**config.mk**
```make
export PLATFORM = ihp-sg13g2
export DESIGN_NAME = mem_arbiter_flat
export DESIGN_NICKNAME = d
export VERILOG_FILES = /design/src/rtl/mem_arbiter_if.sv /design/src/rtl/mem_arbiter.sv /design/src/flat_wrapper.sv
export SDC_FILE = /design/constraint.sdc
export NUM_CORES = 1
export LEC_CHECK = 0
export BUFFER_PORTS_ARGS = -buffer_cell sg13g2_buf_2
export CAP_MARGIN = 20
export CORE_MARGIN = 24
export CORE_UTILIZATION = 55
export CTS_BUF_LIST = sg13g2_buf_2 sg13g2_buf_4 sg13g2_buf_8
export DETAILED_ROUTE_END_ITERATION = 8
export GPL_ROUTABILITY_DRIVEN = 1
export PLACE_DENSITY_LB_ADDON = 0.15
export REMOVE_ABC_BUFFERS = 1
export SLEW_MARGIN = 30
export SYNTH_ARGS = -nofsm -noshare
export SYNTH_HDL_FRONTEND = slang
export SYNTH_SLANG_ARGS = --single-unit
```
**constraint.sdc**
```tcl
create_clock -name clk -period 2.4 [get_ports clk]
set_clock_uncertainty 0.2 [all_clocks]
set_input_delay 0.48 -clock clk [delete_from_list [all_inputs] [get_ports clk]]
set_output_delay 0.48 -clock clk [all_outputs]
set_load 0.05 [all_outputs]
```
**src/rtl/mem_arbiter_if.sv**
```systemverilog
// rtl/mem_arbiter_if.sv - request, response and memory bus bundle for mem_arbiter
//
// Signals (directions as seen by the arbiter through modport slave):
//   i_req, i_addr                 in   fetch request and address
//   i_done, i_rdata               out  fetch completion pulse and fetched word
//   d_req, d_we, d_addr, d_wdata  in   data request, write flag, address, store data
//   d_done, d_rdata               out  data completion pulse and loaded word
//   mem_en, mem_wr                out  memory access active / write enable
//   mem_addr, mem_wdata           out  memory address / write data
//   mem_rdata                     in   memory read data
//   busy                          out  arbiter not idle
// modport master is the requester/memory side view.
interface mem_arbiter_if #(
  parameter int ADDR_W = 16,
  parameter int DATA_W = 16
);
  logic              i_req;
  logic [ADDR_W-1:0] i_addr;
  logic              i_done;
  logic [DATA_W-1:0] i_rdata;
  logic              d_req;
  logic              d_we;
  logic [ADDR_W-1:0] d_addr;
  logic [DATA_W-1:0] d_wdata;
  logic              d_done;
  logic [DATA_W-1:0] d_rdata;
  logic              mem_en;
  logic              mem_wr;
  logic [ADDR_W-1:0] mem_addr;
  logic [DATA_W-1:0] mem_wdata;
  logic [DATA_W-1:0] mem_rdata;
  logic              busy;

  modport slave (
    input  i_req, i_addr, d_req, d_we, d_addr, d_wdata, mem_rdata,
    output i_done, i_rdata, d_done, d_rdata, mem_en, mem_wr, mem_addr, mem_wdata, busy
  );

  modport master (
    output i_req, i_addr, d_req, d_we, d_addr, d_wdata, mem_rdata,
    input  i_done, i_rdata, d_done, d_rdata, mem_en, mem_wr, mem_addr, mem_wdata, busy
  );
endinterface

```
**src/rtl/mem_arbiter.sv**
```systemverilog
// rtl/mem_arbiter.sv - fetch/data arbiter in front of a fixed-latency unified memory
//
// Ports:
//   clk   in  clock, all state on rising edge
//   rst   in  synchronous reset, active-high
//   bus   mem_arbiter_if.slave: I-port (read-only), D-port (read/write),
//         memory bus and busy flag
// One transaction at a time. D wins a tie from IDLE; on completion the other
// port is served next if it is waiting, so neither port can starve.
module mem_arbiter #(
  parameter int ADDR_W  = 16,
  parameter int DATA_W  = 16,
  parameter int MEM_LAT = 4
) (
  input  logic          clk,
  input  logic          rst,
  mem_arbiter_if.slave  bus
);
  localparam int CNT_W = $clog2(MEM_LAT + 1);

  typedef enum logic [2:0] {IDLE, BUSY_I, BUSY_D, DONE_I, DONE_D} state_t;

  state_t            state, next_state;
  logic [CNT_W-1:0]  cnt;
  logic              last;
  logic              grant_i, grant_d;
  logic [ADDR_W-1:0] lat_addr;
  logic              lat_we;
  logic [DATA_W-1:0] lat_wdata;
  logic [DATA_W-1:0] i_rdata_q, d_rdata_q;

  assign last = (cnt == CNT_W'(MEM_LAT - 1));

  always_comb begin
    next_state = state;
    grant_i    = 1'b0;
    grant_d    = 1'b0;
    case (state)
      IDLE: begin
        if (bus.d_req)      grant_d = 1'b1;
        else if (bus.i_req) grant_i = 1'b1;
      end
      BUSY_I: if (last) next_state = DONE_I;
      BUSY_D: if (last) next_state = DONE_D;
      // The port just served is ignored here; only the other one can be granted.
      DONE_I: begin
        if (bus.d_req) grant_d = 1'b1;
        else           next_state = IDLE;
      end
      DONE_D: begin
        if (bus.i_req) grant_i = 1'b1;
        else           next_state = IDLE;
      end
      default: next_state = IDLE;
    endcase
    if (grant_d)      next_state = BUSY_D;
    else if (grant_i) next_state = BUSY_I;
  end

  always_ff @(posedge clk) begin
    if (rst) begin
      state     <= IDLE;
      cnt       <= '0;
      lat_addr  <= '0;
      lat_we    <= 1'b0;
      lat_wdata <= '0;
      i_rdata_q <= '0;
      d_rdata_q <= '0;
    end else begin
      state <= next_state;
      // Request fields are captured only on the grant edge, so requesters
      // changing them mid-transaction cannot disturb the memory bus.
      if (grant_d) begin
        lat_addr  <= bus.d_addr;
        lat_we    <= bus.d_we;
        lat_wdata <= bus.d_wdata;
      end else if (grant_i) begin
        lat_addr  <= bus.i_addr;
        lat_we    <= 1'b0;
        lat_wdata <= '0;
      end
      if (state == BUSY_I || state == BUSY_D) begin
        if (last) begin
          cnt <= '0;
          if (state == BUSY_I)  i_rdata_q <= bus.mem_rdata;
          else if (!lat_we)     d_rdata_q <= bus.mem_rdata;
        end else begin
          cnt <= cnt + CNT_W'(1);
        end
      end
    end
  end

  assign bus.mem_en    = (state == BUSY_I) || (state == BUSY_D);
  assign bus.mem_wr    = (state == BUSY_D) && lat_we;
  assign bus.mem_addr  = lat_addr;
  assign bus.mem_wdata = lat_wdata;
  assign bus.i_done    = (state == DONE_I);
  assign bus.d_done    = (state == DONE_D);
  assign bus.i_rdata   = i_rdata_q;
  assign bus.d_rdata   = d_rdata_q;
  assign bus.busy      = (state != IDLE);
endmodule

```
**src/flat_wrapper.sv**
```systemverilog
// flat-port wrapper written by rule: the top's interface ports become plain ports
module mem_arbiter_flat 
#(
  parameter int ADDR_W  = 16,
  parameter int DATA_W  = 16,
  parameter int MEM_LAT = 4
)
  (clk, rst, bus_i_req, bus_i_addr, bus_d_req, bus_d_we, bus_d_addr, bus_d_wdata, bus_mem_rdata, bus_i_done, bus_i_rdata, bus_d_done, bus_d_rdata, bus_mem_en, bus_mem_wr, bus_mem_addr, bus_mem_wdata, bus_busy);
  mem_arbiter_if #(.ADDR_W(ADDR_W), .DATA_W(DATA_W)) bus_i ();
  input  logic clk;
  input  logic rst;
  input wire logic [$bits(bus_i.i_req)-1:0] bus_i_req;
  input wire logic [$bits(bus_i.i_addr)-1:0] bus_i_addr;
  input wire logic [$bits(bus_i.d_req)-1:0] bus_d_req;
  input wire logic [$bits(bus_i.d_we)-1:0] bus_d_we;
  input wire logic [$bits(bus_i.d_addr)-1:0] bus_d_addr;
  input wire logic [$bits(bus_i.d_wdata)-1:0] bus_d_wdata;
  input wire logic [$bits(bus_i.mem_rdata)-1:0] bus_mem_rdata;
  output wire logic [$bits(bus_i.i_done)-1:0] bus_i_done;
  output wire logic [$bits(bus_i.i_rdata)-1:0] bus_i_rdata;
  output wire logic [$bits(bus_i.d_done)-1:0] bus_d_done;
  output wire logic [$bits(bus_i.d_rdata)-1:0] bus_d_rdata;
  output wire logic [$bits(bus_i.mem_en)-1:0] bus_mem_en;
  output wire logic [$bits(bus_i.mem_wr)-1:0] bus_mem_wr;
  output wire logic [$bits(bus_i.mem_addr)-1:0] bus_mem_addr;
  output wire logic [$bits(bus_i.mem_wdata)-1:0] bus_mem_wdata;
  output wire logic [$bits(bus_i.busy)-1:0] bus_busy;
  assign bus_i.i_req = bus_i_req;
  assign bus_i.i_addr = bus_i_addr;
  assign bus_i.d_req = bus_d_req;
  assign bus_i.d_we = bus_d_we;
  assign bus_i.d_addr = bus_d_addr;
  assign bus_i.d_wdata = bus_d_wdata;
  assign bus_i.mem_rdata = bus_mem_rdata;
  assign bus_i_done = bus_i.i_done;
  assign bus_i_rdata = bus_i.i_rdata;
  assign bus_d_done = bus_i.d_done;
  assign bus_d_rdata = bus_i.d_rdata;
  assign bus_mem_en = bus_i.mem_en;
  assign bus_mem_wr = bus_i.mem_wr;
  assign bus_mem_addr = bus_i.mem_addr;
  assign bus_mem_wdata = bus_i.mem_wdata;
  assign bus_busy = bus_i.busy;
  mem_arbiter #(.ADDR_W(ADDR_W), .DATA_W(DATA_W), .MEM_LAT(MEM_LAT)) u_core (.clk(clk), .rst(rst), .bus(bus_i));
endmodule
```
After elaboration in Yosys (flattened, before gate mapping)
Cells that the tools add are included.
- latch bits: 0
- memories kept: 0
- RAM bits: 0
- output and inout bits: 69
- logic and storage cells: 64
- ROM bits: 0
- bits in registers: 71
- shift-type cells: 0
- order comparisons: 0
- bitwise logic cells: 3
- $add $sub $neg: 1
- $mul: 0
- divide/modulo/power cells: 0
- multiplexer cells: 19
- equal/unequal tests: 19
- reductions and logical operators: 13
- operators by type and width (operator ; count):
    $mux W16 ; 4
    $mux W3 ; 5
    $pmux W3 S5 ; 1
    $reduce_and A5 Y1 ; 3
    $eq A3 B2 Y1 const B ; 3
    $ne A3 B1 Y1 const B ; 3
    $ne A4 B1 Y1 const B ; 2
    $ne A4 B2 Y1 const B ; 2
    $mux W1 ; 6
    $ne A2 B1 Y1 const B ; 3
    $ne A3 B2 Y1 const B ; 2
    $mux W2 ; 2
    $ne A2 B2 Y1 const B ; 2
    $reduce_and A4 Y1 ; 1
    $reduce_or A2 Y1 ; 2
    $add A3 B1 Y3 const B ; 1
    $eq A3 B1 Y1 const B ; 1
    $eq A3 B3 Y1 const B ; 1
    $logic_not A3 Y1 ; 1
    $not A1 Y1 ; 3
    $reduce_and A3 Y1 ; 1
    $reduce_bool A3 Y1 ; 1
    $reduce_or A3 Y1 ; 1
    $pmux W1 S2 ; 1
    3 further kinds ; 3

Logic depth before layout (Yosys ltp)
Gate-level depths: netlist of run 1.
- depth after elaboration: 5
- mapped depth: 7
- mapped depth without buffers: 4

Least setup slack after synthesis of run 1
No wires, ideal clock.
- path kind: reg-to-output
- from: reg u_core.state[0]
- to: out bus_mem_wr
- path buffers: 0
- data arrival time: 0.861 ns
- setup slack: 0.859 ns
- stages on the path, launching flop included: 3
- cell sequence: dfrbpq_1 > nand2b_2 > nor3_1
- word-level cells in the longest chain between the ends: 2
- ends and longest elaborated chain (what ; RTL line ; source):
    start: declaration ; mem_arbiter.sv:23 ; state_t state, next_state;
    start signal: assignment ; mem_arbiter.sv:70 ; state <= next_state;
    $eq A3 B2 Y1 ; mem_arbiter.sv:95 ; assign bus.mem_wr = (state == BUSY_D) && lat_we;
    $logic_and A1 B1 Y1 ; mem_arbiter.sv:95 ;
    end: declaration ; flat_wrapper.sv:24 ; output wire logic [$bits(bus_i.mem_wr)-1:0] bus_mem_wr;
Every way passes these cells.

Worst setup path after layout of run 1
- from: reg u_core.state[1]
- to: out bus_mem_en
- word-level cells in the longest chain between the ends: 2
- ends and longest elaborated chain (what ; RTL line ; source):
    $eq A3 B1 Y1 or $eq A3 B2 Y1 (tied branches) ; mem_arbiter.sv:94 ; assign bus.mem_en = (state == BUSY_I) || (state == BUSY_D);
    $logic_or A1 B1 Y1 (*) ; mem_arbiter.sv:94 ;
    end: declaration ; flat_wrapper.sv:23 ; output wire logic [$bits(bus_i.mem_en)-1:0] bus_mem_en;
Every way passes the cells marked *; elsewhere a longest branch is shown, timed or not.

==> impl_metrics.json, run 1 <==
{
  "status": "finished, violations left",
  "failed_checks": "fanout limit",
  "worstPathRequired_ns": 1.72,
  "layout_setup_ws_ns": 0.466,
  "ys_seq_area_frac": 0.564,
  "grt_pass1_wl_um": 21500,
  "worst_skew_pair.late_latency_ns": 0.33,
  "most_common_flop_cell_mapped_by_yosys": "sg13g2_dfrbpq_1",
  "drt_wl_total_um": 14200,
  "clock_path_buffers": 2,
  "postRouteAntennaNets": 0,
  "worst_setup_path_start_kind": "register",
  "ys_top_cells_by_count": "sg13g2_dfrbpq_1 (71), sg13g2_nand2_1 (54), sg13g2_nor2_1 (37)",
  "drcViolationCount": 0,
  "floorplan.core_area_um2": 10800,
  "drt_first_pass_iters": 4,
  "cts_setup_buffers": 0,
  "max_clock_freq_ghz": 0.517,
  "cts_tree": "built",
  "yosysUniqueCellTypes": 30,
  "synth_largest_area_cell": "sg13g2_dfrbpq_1",
  "finalNetCount": 639,
  "dp_hpwl_um": 11800,
  "finalCriticalPeriod_ns": 1.93,
  "max-cap-violations": 0,
  "fanout_violations": 1,
  "vias_per_cell": 5.21,
  "drt_iter0_drc": 203,
  "ctsRootBufferMaster": "sg13g2_buf_4",
  "pre_cts_slack_ns": 0.642,
  "wl_metal3_um": 5700,
  "min_delay_worst_endpoint": "u_core.cnt[2]$_SDFFE_PP0P_",
  "number_of_hold_slack_violations_in_the_final_timing_report": 0,
  "global_route.overflow_total": 0,
  "regToRegEndpoint": "u_core.bus.mem_wdata[9]$_SDFFE_PP0P_",
  "crit_path_max_incr_delay_ns": 0.26,
  "type_of_the_worst_setup_path": "register to output pin",
  "ir_drop_uv": 4060,
  "gp_routability_congestion": 0.547,
  "tritoncts.num_buffers": 17,
  "initial_core_util": 0.572,
  "synthesis.yosys.warnings": 1,
  "insertedDiodeCount": 0,
  "crit_chain": "buf_1 > xnor2_1 > nor2_2 > buf_2",
  "hold_path_class": "register to register",
  "die_x_um": 154,
  "synthesis.area_per_instance_um2": 18.3,
  "grt_setup_unrepaired": "false",
  "cts.repair.resized": 0,
  "tapCellCount": 0,
  "reg2reg_slack_ns": 0.67,
  "timing_worst_slew_pin_value_ns": 0.258,
  "drive_gt1_frac": 0.326,
  "cp_slowest_cell": "sg13g2_xnor2_1",
  "route.detailed.wl_per_inst_um": 24.6,
  "num_io_pins": 138,
  "metal2Wirelength_um": 8190,
  "rr_startpoint": "u_core.state[1]$_SDFFE_PP0P_",
  "worst-endpoint-arrival_ns": 1.25,
  "area_delta_synth_final_pct": 33.0,
  "wl_metal4_um": 302,
  "fin_tns_setup_ns": 0,
  "grt_antenna_before_repair": 0,
  "synth_top_area_share": 0.564,
  "p_per_area_nw_per_um2": 379,
  "placement.io_buffers": 137,
  "leakage_nw": 205,
  "synth_most_common_cell": "sg13g2_dfrbpq_1",
  "clk_pin_slew_worst_paths_ns": 0.03,
  "cts.htree.levels": 4,
  "min-delay-start": "u_core.cnt[2]$_SDFFE_PP0P_",
  "ys_ff_latch": 71,
  "cts.hold.buffers_added": 0,
  "finalCritPeriodShare": 0.806,
  "grt_util_all_layers": 0.0815,
  "syn-cell-area_um2": 6170,
  "slew_violations": 0,
  "grt_pass1_vias": 3139,
  "worst_hold_path.num_cells": 2,
  "routed-via-count": 3006,
  "floorplan.die_area_um2": 23700,
  "die_y_um": 154,
  "setup.worst_path.end_class": "output pin",
  "final-setup-viol-count": 0,
  "worstPathMaxFanout": 7,
  "ys_top_cells_by_area": "sg13g2_dfrbpq_1 (56%), sg13g2_nand2_1 (6.4%), sg13g2_nor2_1 (4.4%)",
  "reg2regPathDepth": 7,
  "clock-sinks": 71,
  "grt_start_max_net_pins": 17,
  "rows": 27,
  "relSlewSlack": 0.897,
  "synthesized_instance_count": 337
}
## final cells by class
type | instances | area [um^2]
sequential | 71 | 3480
timing repair buffer | 172 | 1500
multi-input combinational | 233 | 2250
inverter | 4 | 21.8
tie | 71 | 515
clock inverter | 9 | 49.0
fill | 505 | 2570
clock buffer | 17 | 392
## power breakdown
| group | switching, mW | internal, mW |
|---|---|---|
| clock network | 0.318 | 0.513 |
| registers | 0.0338 | 1.72 |
| logic | 0.348 | 0.177 |
## placed cells by master (no fill, tap or decap), drive strengths merged
cell type  count
buf          189
or4            1
xnor2          3
nor3          22
a21oi         35
and2          20
a22oi         19
nor2b          4
nand3b         2
dfrbpq        71
nor2          39
or3            1
a221oi        16
nand2         65
mux2           1
tiehi         71
nand2b         3
nor4           2
inv           13
## stage by stage
step / std cells / util / hold WS [ns] / cell area, um^2 / total power, mW
2_1_floorplan: 379 / - / 0.0507 / 6260 / 2.09
5_1_grt: 577 / 0.761 / 0.0984 / 8200 / 3.23
3_5_place_dp: 551 / 0.720 / 0.0906 / 7760 / 2.29
4_1_cts: 577 / 0.761 / 0.0995 / 8200 / 3.13
6_report: 577 / 0.761 / 0.0948 / 8200 / 3.11
3_3_place_gp: 551 / 0.720 / 0.0664 / 7760 / 2.28
## routing by layer
layer | part of all wire | global-route usage
Metal5 | 0 | 0
Metal4 | 0.021 | 0
Metal3 | 0.40 | 0.117
Metal2 | 0.58 | 0.221
## worst max-delay path by stage
stage,startpoint,to,slack [ns]
3_5_place_dp,bus_d_req,u_core.bus.mem_wdata[1]$_SDFFE_PP0P_,0.64
3_3_place_gp,bus_d_req,u_core.bus.mem_wdata[15]$_SDFFE_PP0P_,0.68
6_report,u_core.state[1]$_SDFFE_PP0P_,bus_mem_en,0.47
5_1_grt,u_core.state[1]$_SDFFE_PP0P_,bus_mem_en,0.34
4_1_cts,u_core.state[1]$_SDFFE_PP0P_,bus_mem_en,0.45
2_1_floorplan,bus_d_req,u_core.bus.mem_addr[10]$_SDFFE_PP0P_,0.81
## state kept, by name (all words and copies together) (netlist names)
signal / cells
u_core.bus.mem_wdata: 16
u_core.bus.d_rdata: 16
u_core.lat_we: 1
u_core.state: 3
u_core.cnt: 3
u_core.bus.mem_addr: 16
u_core.bus.i_rdata: 16
## kinds of logic (layout without fill, tap and decap cells)
family          after synthesis  count (layout)  synth area share
simple gates                159             159             0.223
compound gates               70              70             0.131
other cells                   1              71           0.00118
mux                           1               1           0.00294
flops                        71              71             0.564
buf+inv                      32             202            0.0706
xor+xnor                      3               3           0.00706
## worst max-delay path, delay by kind of cell (launching register included)
family	cells	cell delay [ns]
DFF	1	0.21
xor gates and xnor gates	1	0.26
and+or+nand+nor	1	0.13
buffers and inverters	2	0.33
No activity file was read; power rests on OpenSTA's default activity.
==> run 2, diff against run 1 <==
- ABC_AREA: not set -> 1
- CORE_UTILIZATION: 55 -> 51
- clock period: 2.4 -> 1.83 ns (I/O delays scaled with it)
==> run 2 against run 1 <==
Against the previous run: the run still ends with fanout limit unresolved; final cell count rose by 6.6%; via count rose by 2.7%; first-iteration DRC count fell by 24%; synthesized cell count rose by 9.2%; sequential power rose by 41%; die area rose by 2.2%; flip-flop and latch count did not move; register-to-register slack got worse by 0.47 ns; highest routed layer unchanged.
==> impl_metrics.json, run 2 <==
{
  "status": "finished, violations left",
  "failed_checks": "fanout limit",
  "ys_top_cells_by_area": "sg13g2_dfrbpq_1 (59%), sg13g2_o21ai_1 (7.5%), sg13g2_a21oi_1 (7.4%)",
  "post_layout_utilization_of_the_core": 0.744,
  "drt_first_pass_iters": 4,
  "routed-via-count": 3087,
  "worstPathRequired_ns": 1.84,
  "clk_pin_slew_worst_paths_ns": 0.03,
  "final_design_area_no_fill_um2": 8160,
  "tritoncts.num_buffers": 17,
  "metal2Wirelength_um": 7940,
  "final-instance-count-excl-fill": 615,
  "fanout_violations": 1,
  "grt_pass1_vias": 3246,
  "synth_most_common_cell": "sg13g2_dfrbpq_1",
  "type_of_the_worst_setup_path": "register to register",
  "grt_start_max_net_pins": 17,
  "synthesis.area_per_instance_um2": 16.0,
  "initial_core_util": 0.538,
  "die_x_um": 156,
  "number_of_hold_slack_violations_in_the_final_timing_report": 0,
  "leakage_nw": 223,
  "final-setup-viol-count": 0,
  "drcViolationCount": 0,
  "ir_drop_uv": 12800,
  "report.power.total_mw": 4.69,
  "yosysUniqueCellTypes": 19,
  "ys_top_cells_by_count": "sg13g2_dfrbpq_1 (71), sg13g2_nand2_1 (55), sg13g2_inv_1 (53)",
  "drive_gt1_frac": 0.275,
  "ctsRootBufferMaster": "sg13g2_buf_4",
  "max_clock_freq_ghz": 0.614,
  "grt_antenna_before_repair": 0,
  "final_cell_mix": "sg13g2_buf_2 (145), sg13g2_dfrbpq_1 (71), sg13g2_tiehi (71)",
  "grt_pass1_wl_um": 21500,
  "ys_seq_area_frac": 0.590,
  "grt_util_all_layers": 0.0810,
  "placed_cells_incl_taps": 588,
  "postRouteAntennaNets": 0,
  "detailed_place.area_um2": 7710,
  "insertedDiodeCount": 0,
  "timing_worst_slew_pin_value_ns": 0.337,
  "clock-sinks": 71,
  "max-cap-violations": 0,
  "num_io_pins": 138,
  "timing.critical_path.from": "u_core.state[1]$_SDFFE_PP0P_",
  "clock_path_buffers": 2,
  "gp_routability_congestion": 0.568,
  "slew_violations": 0,
  "route.detailed.wl_per_inst_um": 23.2,
  "global_route.overflow_total": 0,
  "final_common_cell": "sg13g2_buf_2",
  "placement.io_buffers": 137,
  "worst_hold_path.num_cells": 3,
  "wl_metal3_um": 5950,
  "worst_skew_pair.late_latency_ns": 0.33,
  "cts_tree": "built",
  "grt_setup_unrepaired": "false",
  "cts.repair.resized": 0,
  "worst-endpoint-arrival_ns": 1.63,
  "reg2regPathDepth": 6,
  "dp_hpwl_um": 11700,
  "relSlewSlack": 0.865,
  "synthesis.yosys.warnings": 1,
  "drt_wl_total_um": 14300,
  "hold_path_class": "input port to register",
  "synth_top_area_share": 0.590,
  "floorplan.core_area_um2": 11000,
  "floorplan.die_area_um2": 24200,
  "rr_startpoint": "u_core.state[1]$_SDFFE_PP0P_",
  "finalCriticalPeriod_ns": 1.63,
  "setup.worst_path.end_class": "register",
  "cts.hold.buffers_added": 0,
  "synthesized_instance_count": 368,
  "syn-cell-area_um2": 5900,
  "synth_largest_area_cell": "sg13g2_dfrbpq_1",
  "ys_ff_latch": 71,
  "most_common_flop_cell_mapped_by_yosys": "sg13g2_dfrbpq_1",
  "reg2reg_slack_ns": 0.20,
  "regToRegEndpoint": "u_core.bus.d_rdata[8]$_SDFFE_PP0P_",
  "tapCellCount": 0,
  "finalCritPeriodShare": 0.889,
  "drt_iter0_drc": 154,
  "p_per_area_nw_per_um2": 575,
  "vias_per_cell": 5.02,
  "worst_setup_path_start_kind": "register",
  "fin_tns_setup_ns": 0,
  "wl_metal4_um": 373,
  "cts.htree.levels": 4,
  "worstPathMaxFanout": 8,
  "finalNetCount": 677,
  "timing_endpoint_of_the_critical_path": "u_core.bus.d_rdata[8]$_SDFFE_PP0P_",
  "cts_setup_buffers": 0,
  "num-fill-cells": 519,
  "area_delta_synth_final_pct": 38.3,
  "min-delay-start": "bus_i_addr[13]",
  "die_y_um": 156,
  "rows": 27
}
## run 2: worst min path at each step
stage | end | slack, ns
2_1_floorplan | u_core.cnt[2]$_SDFFE_PP0P_ | 0.06
5_1_grt | u_core.bus.mem_addr[12]$_SDFFE_PP0P_ | 0.005
6_report | u_core.bus.mem_addr[13]$_SDFFE_PP0P_ | 0.02
4_1_cts | u_core.bus.mem_addr[15]$_SDFFE_PP0P_ | 0.007
3_5_place_dp | u_core.bus.d_rdata[14]$_SDFFE_PP0P_ | 0.08
3_3_place_gp | u_core.bus.i_rdata[3]$_SDFFE_PP0P_ | 0.07
## run 2: kinds of logic after synthesis
kind of cell	Yosys count	share of synthesized area
other cells	1	0.00123
simple gates	106	0.141
buf+inv	76	0.0876
compound gates	114	0.180
flops	71	0.590
## run 2: per-layer routing
metal / global-route usage / share of wire / up-vias
Metal2: 0.217 / 0.56 / 1352
Metal5: 0 / 0 / -
Metal1: - / - / 1673
Metal3: 0.119 / 0.42 / 62
Metal4: 0.000189 / 0.026 / 0
## run 2: worst max-delay path: stages (launching register included)
cell	delay, ns
sg13g2_dfrbpq_1	0.27
sg13g2_inv_1	0.11
sg13g2_nor3_1	0.17
sg13g2_nand3_1	0.35
sg13g2_buf_2	0.21
sg13g2_o21ai_1	0.14
sg13g2_a21oi_1	0.06
## run 2: power breakdown
part	internal, mW	switching (mW)
Sequential	2.38	0.0815
Combinational	0.342	0.788
Clock	0.672	0.427
Total	3.39	1.30
## run 2: area by class of cell
type | count | area [um^2] | area share
clock buffer | 17 | 392 | 0.0480
clock inverter | 9 | 49.0 | 0.00600
sequential | 71 | 3480 | 0.426
tie | 71 | 515 | 0.0631
inverter | 55 | 310 | 0.0380
timing repair buffer | 172 | 1520 | 0.186
multi-input combinational | 220 | 1900 | 0.232
## run 2: stage by stage
stage | hold slack [ns] | setup slack, ns
final | 0.0155 | 0.202
after global routing | 0.00451 | 0.0394
after detailed placement | 0.0772 | 0.0865
after CTS | 0.00675 | 0.203
after floorplan | 0.0556 | 0.0789
after global placement | 0.0739 | 0.184
==> run 3, diff against run 2 <==
- ABC_AREA: 1 -> not set
- CORE_UTILIZATION: 51 -> 52
- clock period: 1.83 -> 1.5 ns (I/O delays scaled with it)
==> run 3 against run 2 <==
Against the previous run: the run still ends with fanout limit unresolved; combinational power down 11%; first-iteration DRC count up 36%; setup slack worse by 0.15 ns; global-route usage up 0.90 points; flip-flop and latch count unchanged; die area up 1.7%; utilization up 6.7 points; final cell count up 4.9%; via count up 8.1%; clock power up 24%; critical path depth down 3; critical endpoint is now bus_mem_wr.
==> impl_metrics.json, run 3 (same netlist as run 1, synthesis figures left out) <==
{
  "status": "finished, violations left",
  "failed_checks": "fanout limit",
  "setup.worst_path.end_class": "output pin",
  "floorplan.die_area_um2": 24600,
  "global_route.overflow_total": 0,
  "rr_startpoint": "u_core.state[1]$_SDFFE_PP0P_",
  "tritoncts.num_buffers": 17,
  "ctsRootBufferMaster": "sg13g2_buf_4",
  "grt_setup_unrepaired": "false",
  "timing.critical_path.from": "u_core.state[0]$_SDFFE_PP0P_",
  "reg2reg_slack_ns": 0.13,
  "timing_worst_slew_pin_value_ns": 0.246,
  "finalNetCount": 707,
  "finalCriticalPeriod_ns": 1.45,
  "grt_start_max_net_pins": 17,
  "num_io_pins": 138,
  "post_layout_utilization_of_the_core": 0.811,
  "leakage_nw": 208,
  "clock_path_buffers": 2,
  "layout_setup_ws_ns": 0.0549,
  "p_per_area_nw_per_um2": 557,
  "cts.htree.levels": 4,
  "final_cell_mix": "sg13g2_buf_2 (142), sg13g2_tiehi (71), sg13g2_dfrbpq_1 (68)",
  "worstPathRequired_ns": 1.00,
  "vias_per_cell": 5.17,
  "worstPathMaxFanout": 7,
  "max_clock_freq_ghz": 0.692,
  "drt_iter0_drc": 209,
  "tapCellCount": 0,
  "die_x_um": 157,
  "die_y_um": 157,
  "final_common_cell": "sg13g2_buf_2",
  "worst_setup_path_start_kind": "register",
  "area_delta_synth_final_pct": 51.0,
  "ir_drop_uv": 12400,
  "drive_gt1_frac": 0.322,
  "regToRegEndpoint": "u_core.bus.mem_wdata[4]$_SDFFE_PP0P_",
  "worst_skew_pair.late_latency_ns": 0.33,
  "finalHoldWorstSlack_ns": 0.0631,
  "cts_tree": "built",
  "relSlewSlack": 0.902,
  "report.power.total_mw": 5.19,
  "clock-sinks": 71,
  "drt_first_pass_iters": 4,
  "number_of_hold_slack_violations_in_the_final_timing_report": 0,
  "grt_pass1_vias": 3418,
  "pre_cts_slack_ns": 0.0470,
  "reg2regPathDepth": 6,
  "clk_pin_slew_worst_paths_ns": 0.03,
  "grt_pass1_wl_um": 24000,
  "drcViolationCount": 0,
  "max-cap-violations": 0,
  "route.detailed.wl_per_inst_um": 25.4,
  "finalCritPeriodShare": 0.963,
  "slew_violations": 0,
  "postRouteAntennaNets": 0,
  "final-setup-viol-count": 0,
  "hold_path_class": "input port to register",
  "rows": 28,
  "type_of_the_worst_setup_path": "register to output pin",
  "detailed_place.area_um2": 7900,
  "gp_routability_congestion": 0.548,
  "worst_hold_path.num_cells": 4,
  "insertedDiodeCount": 0,
  "final_design_area_no_fill_um2": 9310,
  "fanout_violations": 1,
  "min-delay-start": "bus_i_addr[12]",
  "floorplan.core_area_um2": 11500,
  "grt_util_all_layers": 0.0900,
  "placement.io_buffers": 137,
  "dp_hpwl_um": 12300,
  "routed-via-count": 3336,
  "grt_antenna_before_repair": 0,
  "initial_core_util": 0.537,
  "worst-endpoint-arrival_ns": 0.95,
  "min_delay_worst_endpoint": "u_core.bus.mem_addr[12]$_SDFFE_PP0P_",
  "drt_wl_total_um": 16400
}
-- run 3: cell count changes in the layout (fill, tap and decap cells not counted), moves of 9 or more --
cell / delta
sg13g2_inv_1: -49
sg13g2_nand2_2: +9
sg13g2_and2_1: +19
sg13g2_a21oi_1: -23
sg13g2_o21ai_1: -49
sg13g2_a221oi_1: +16
sg13g2_a21oi_2: +10
sg13g2_nor2_1: +13
sg13g2_dlygate4sd3_1: +49
sg13g2_buf_1: +10
-- run 3: power breakdown --
group          switching, mW  internal [mW]
clock                  0.535          0.821
combinational          0.600          0.414
sequential            0.0639           2.75
-- run 3: what timing repair did --
item                                    in CTS  in global routing
hold endpoints to repair                    66                  0
setup buffers                                4                  7
endpoints found under the setup margin       5                 31
pin swaps                                    2                  2
gates resized for setup                      8                  8
hold buffers                                50                  0
-- run 3: worst max-delay path by stage --
stage / to / slack, ns / cells after the start
floorplan: u_core.bus.mem_addr[10]$_SDFFE_PP0P_ / -0.03 / 4
global placement: u_core.bus.mem_wdata[5]$_SDFFE_PP0P_ / 0.10 / 7
detailed placement: u_core.bus.mem_wdata[0]$_SDFFE_PP0P_ / 0.05 / 6
CTS: bus_mem_en / 0.006 / 3
global route: bus_i_done / 0.0009 / 4
finish: bus_mem_wr / 0.05 / 3
-- run 3: layout make-up --
class                   instances  area (um^2)
fillers                       471         2170
clock inverters                 9         49.0
repair buffers                240         2590
tie cells                      71          515
flip-flops and latches         71         3480
clock buffers                  17          392
multi-input cells             233         2260
inverters                       4         21.8
-- run 3: routing by layer --
layer	routed length [um]	up-vias	GRT usage
Metal1	-	1746	-
Metal2	9720	1494	0.254
Metal3	6020	96	0.117
Metal4	655	0	0.00693
Metal5	0	-	0
-- run 3: critical path, cell delays in order, from the launching register on --
cell and delay [ns]:
sg13g2_dfrbpq_2 0.21, sg13g2_nand2b_2 0.13, sg13g2_nor3_2 0.11, sg13g2_buf_4 0.16
-- run 3: through the flow --
stage,setup TNS [ns],instances
6_report,0,645
5_1_grt,0,645
4_1_cts,0,638
3_5_place_dp,0,558
3_3_place_gp,0,556
2_1_floorplan,-0.180,379
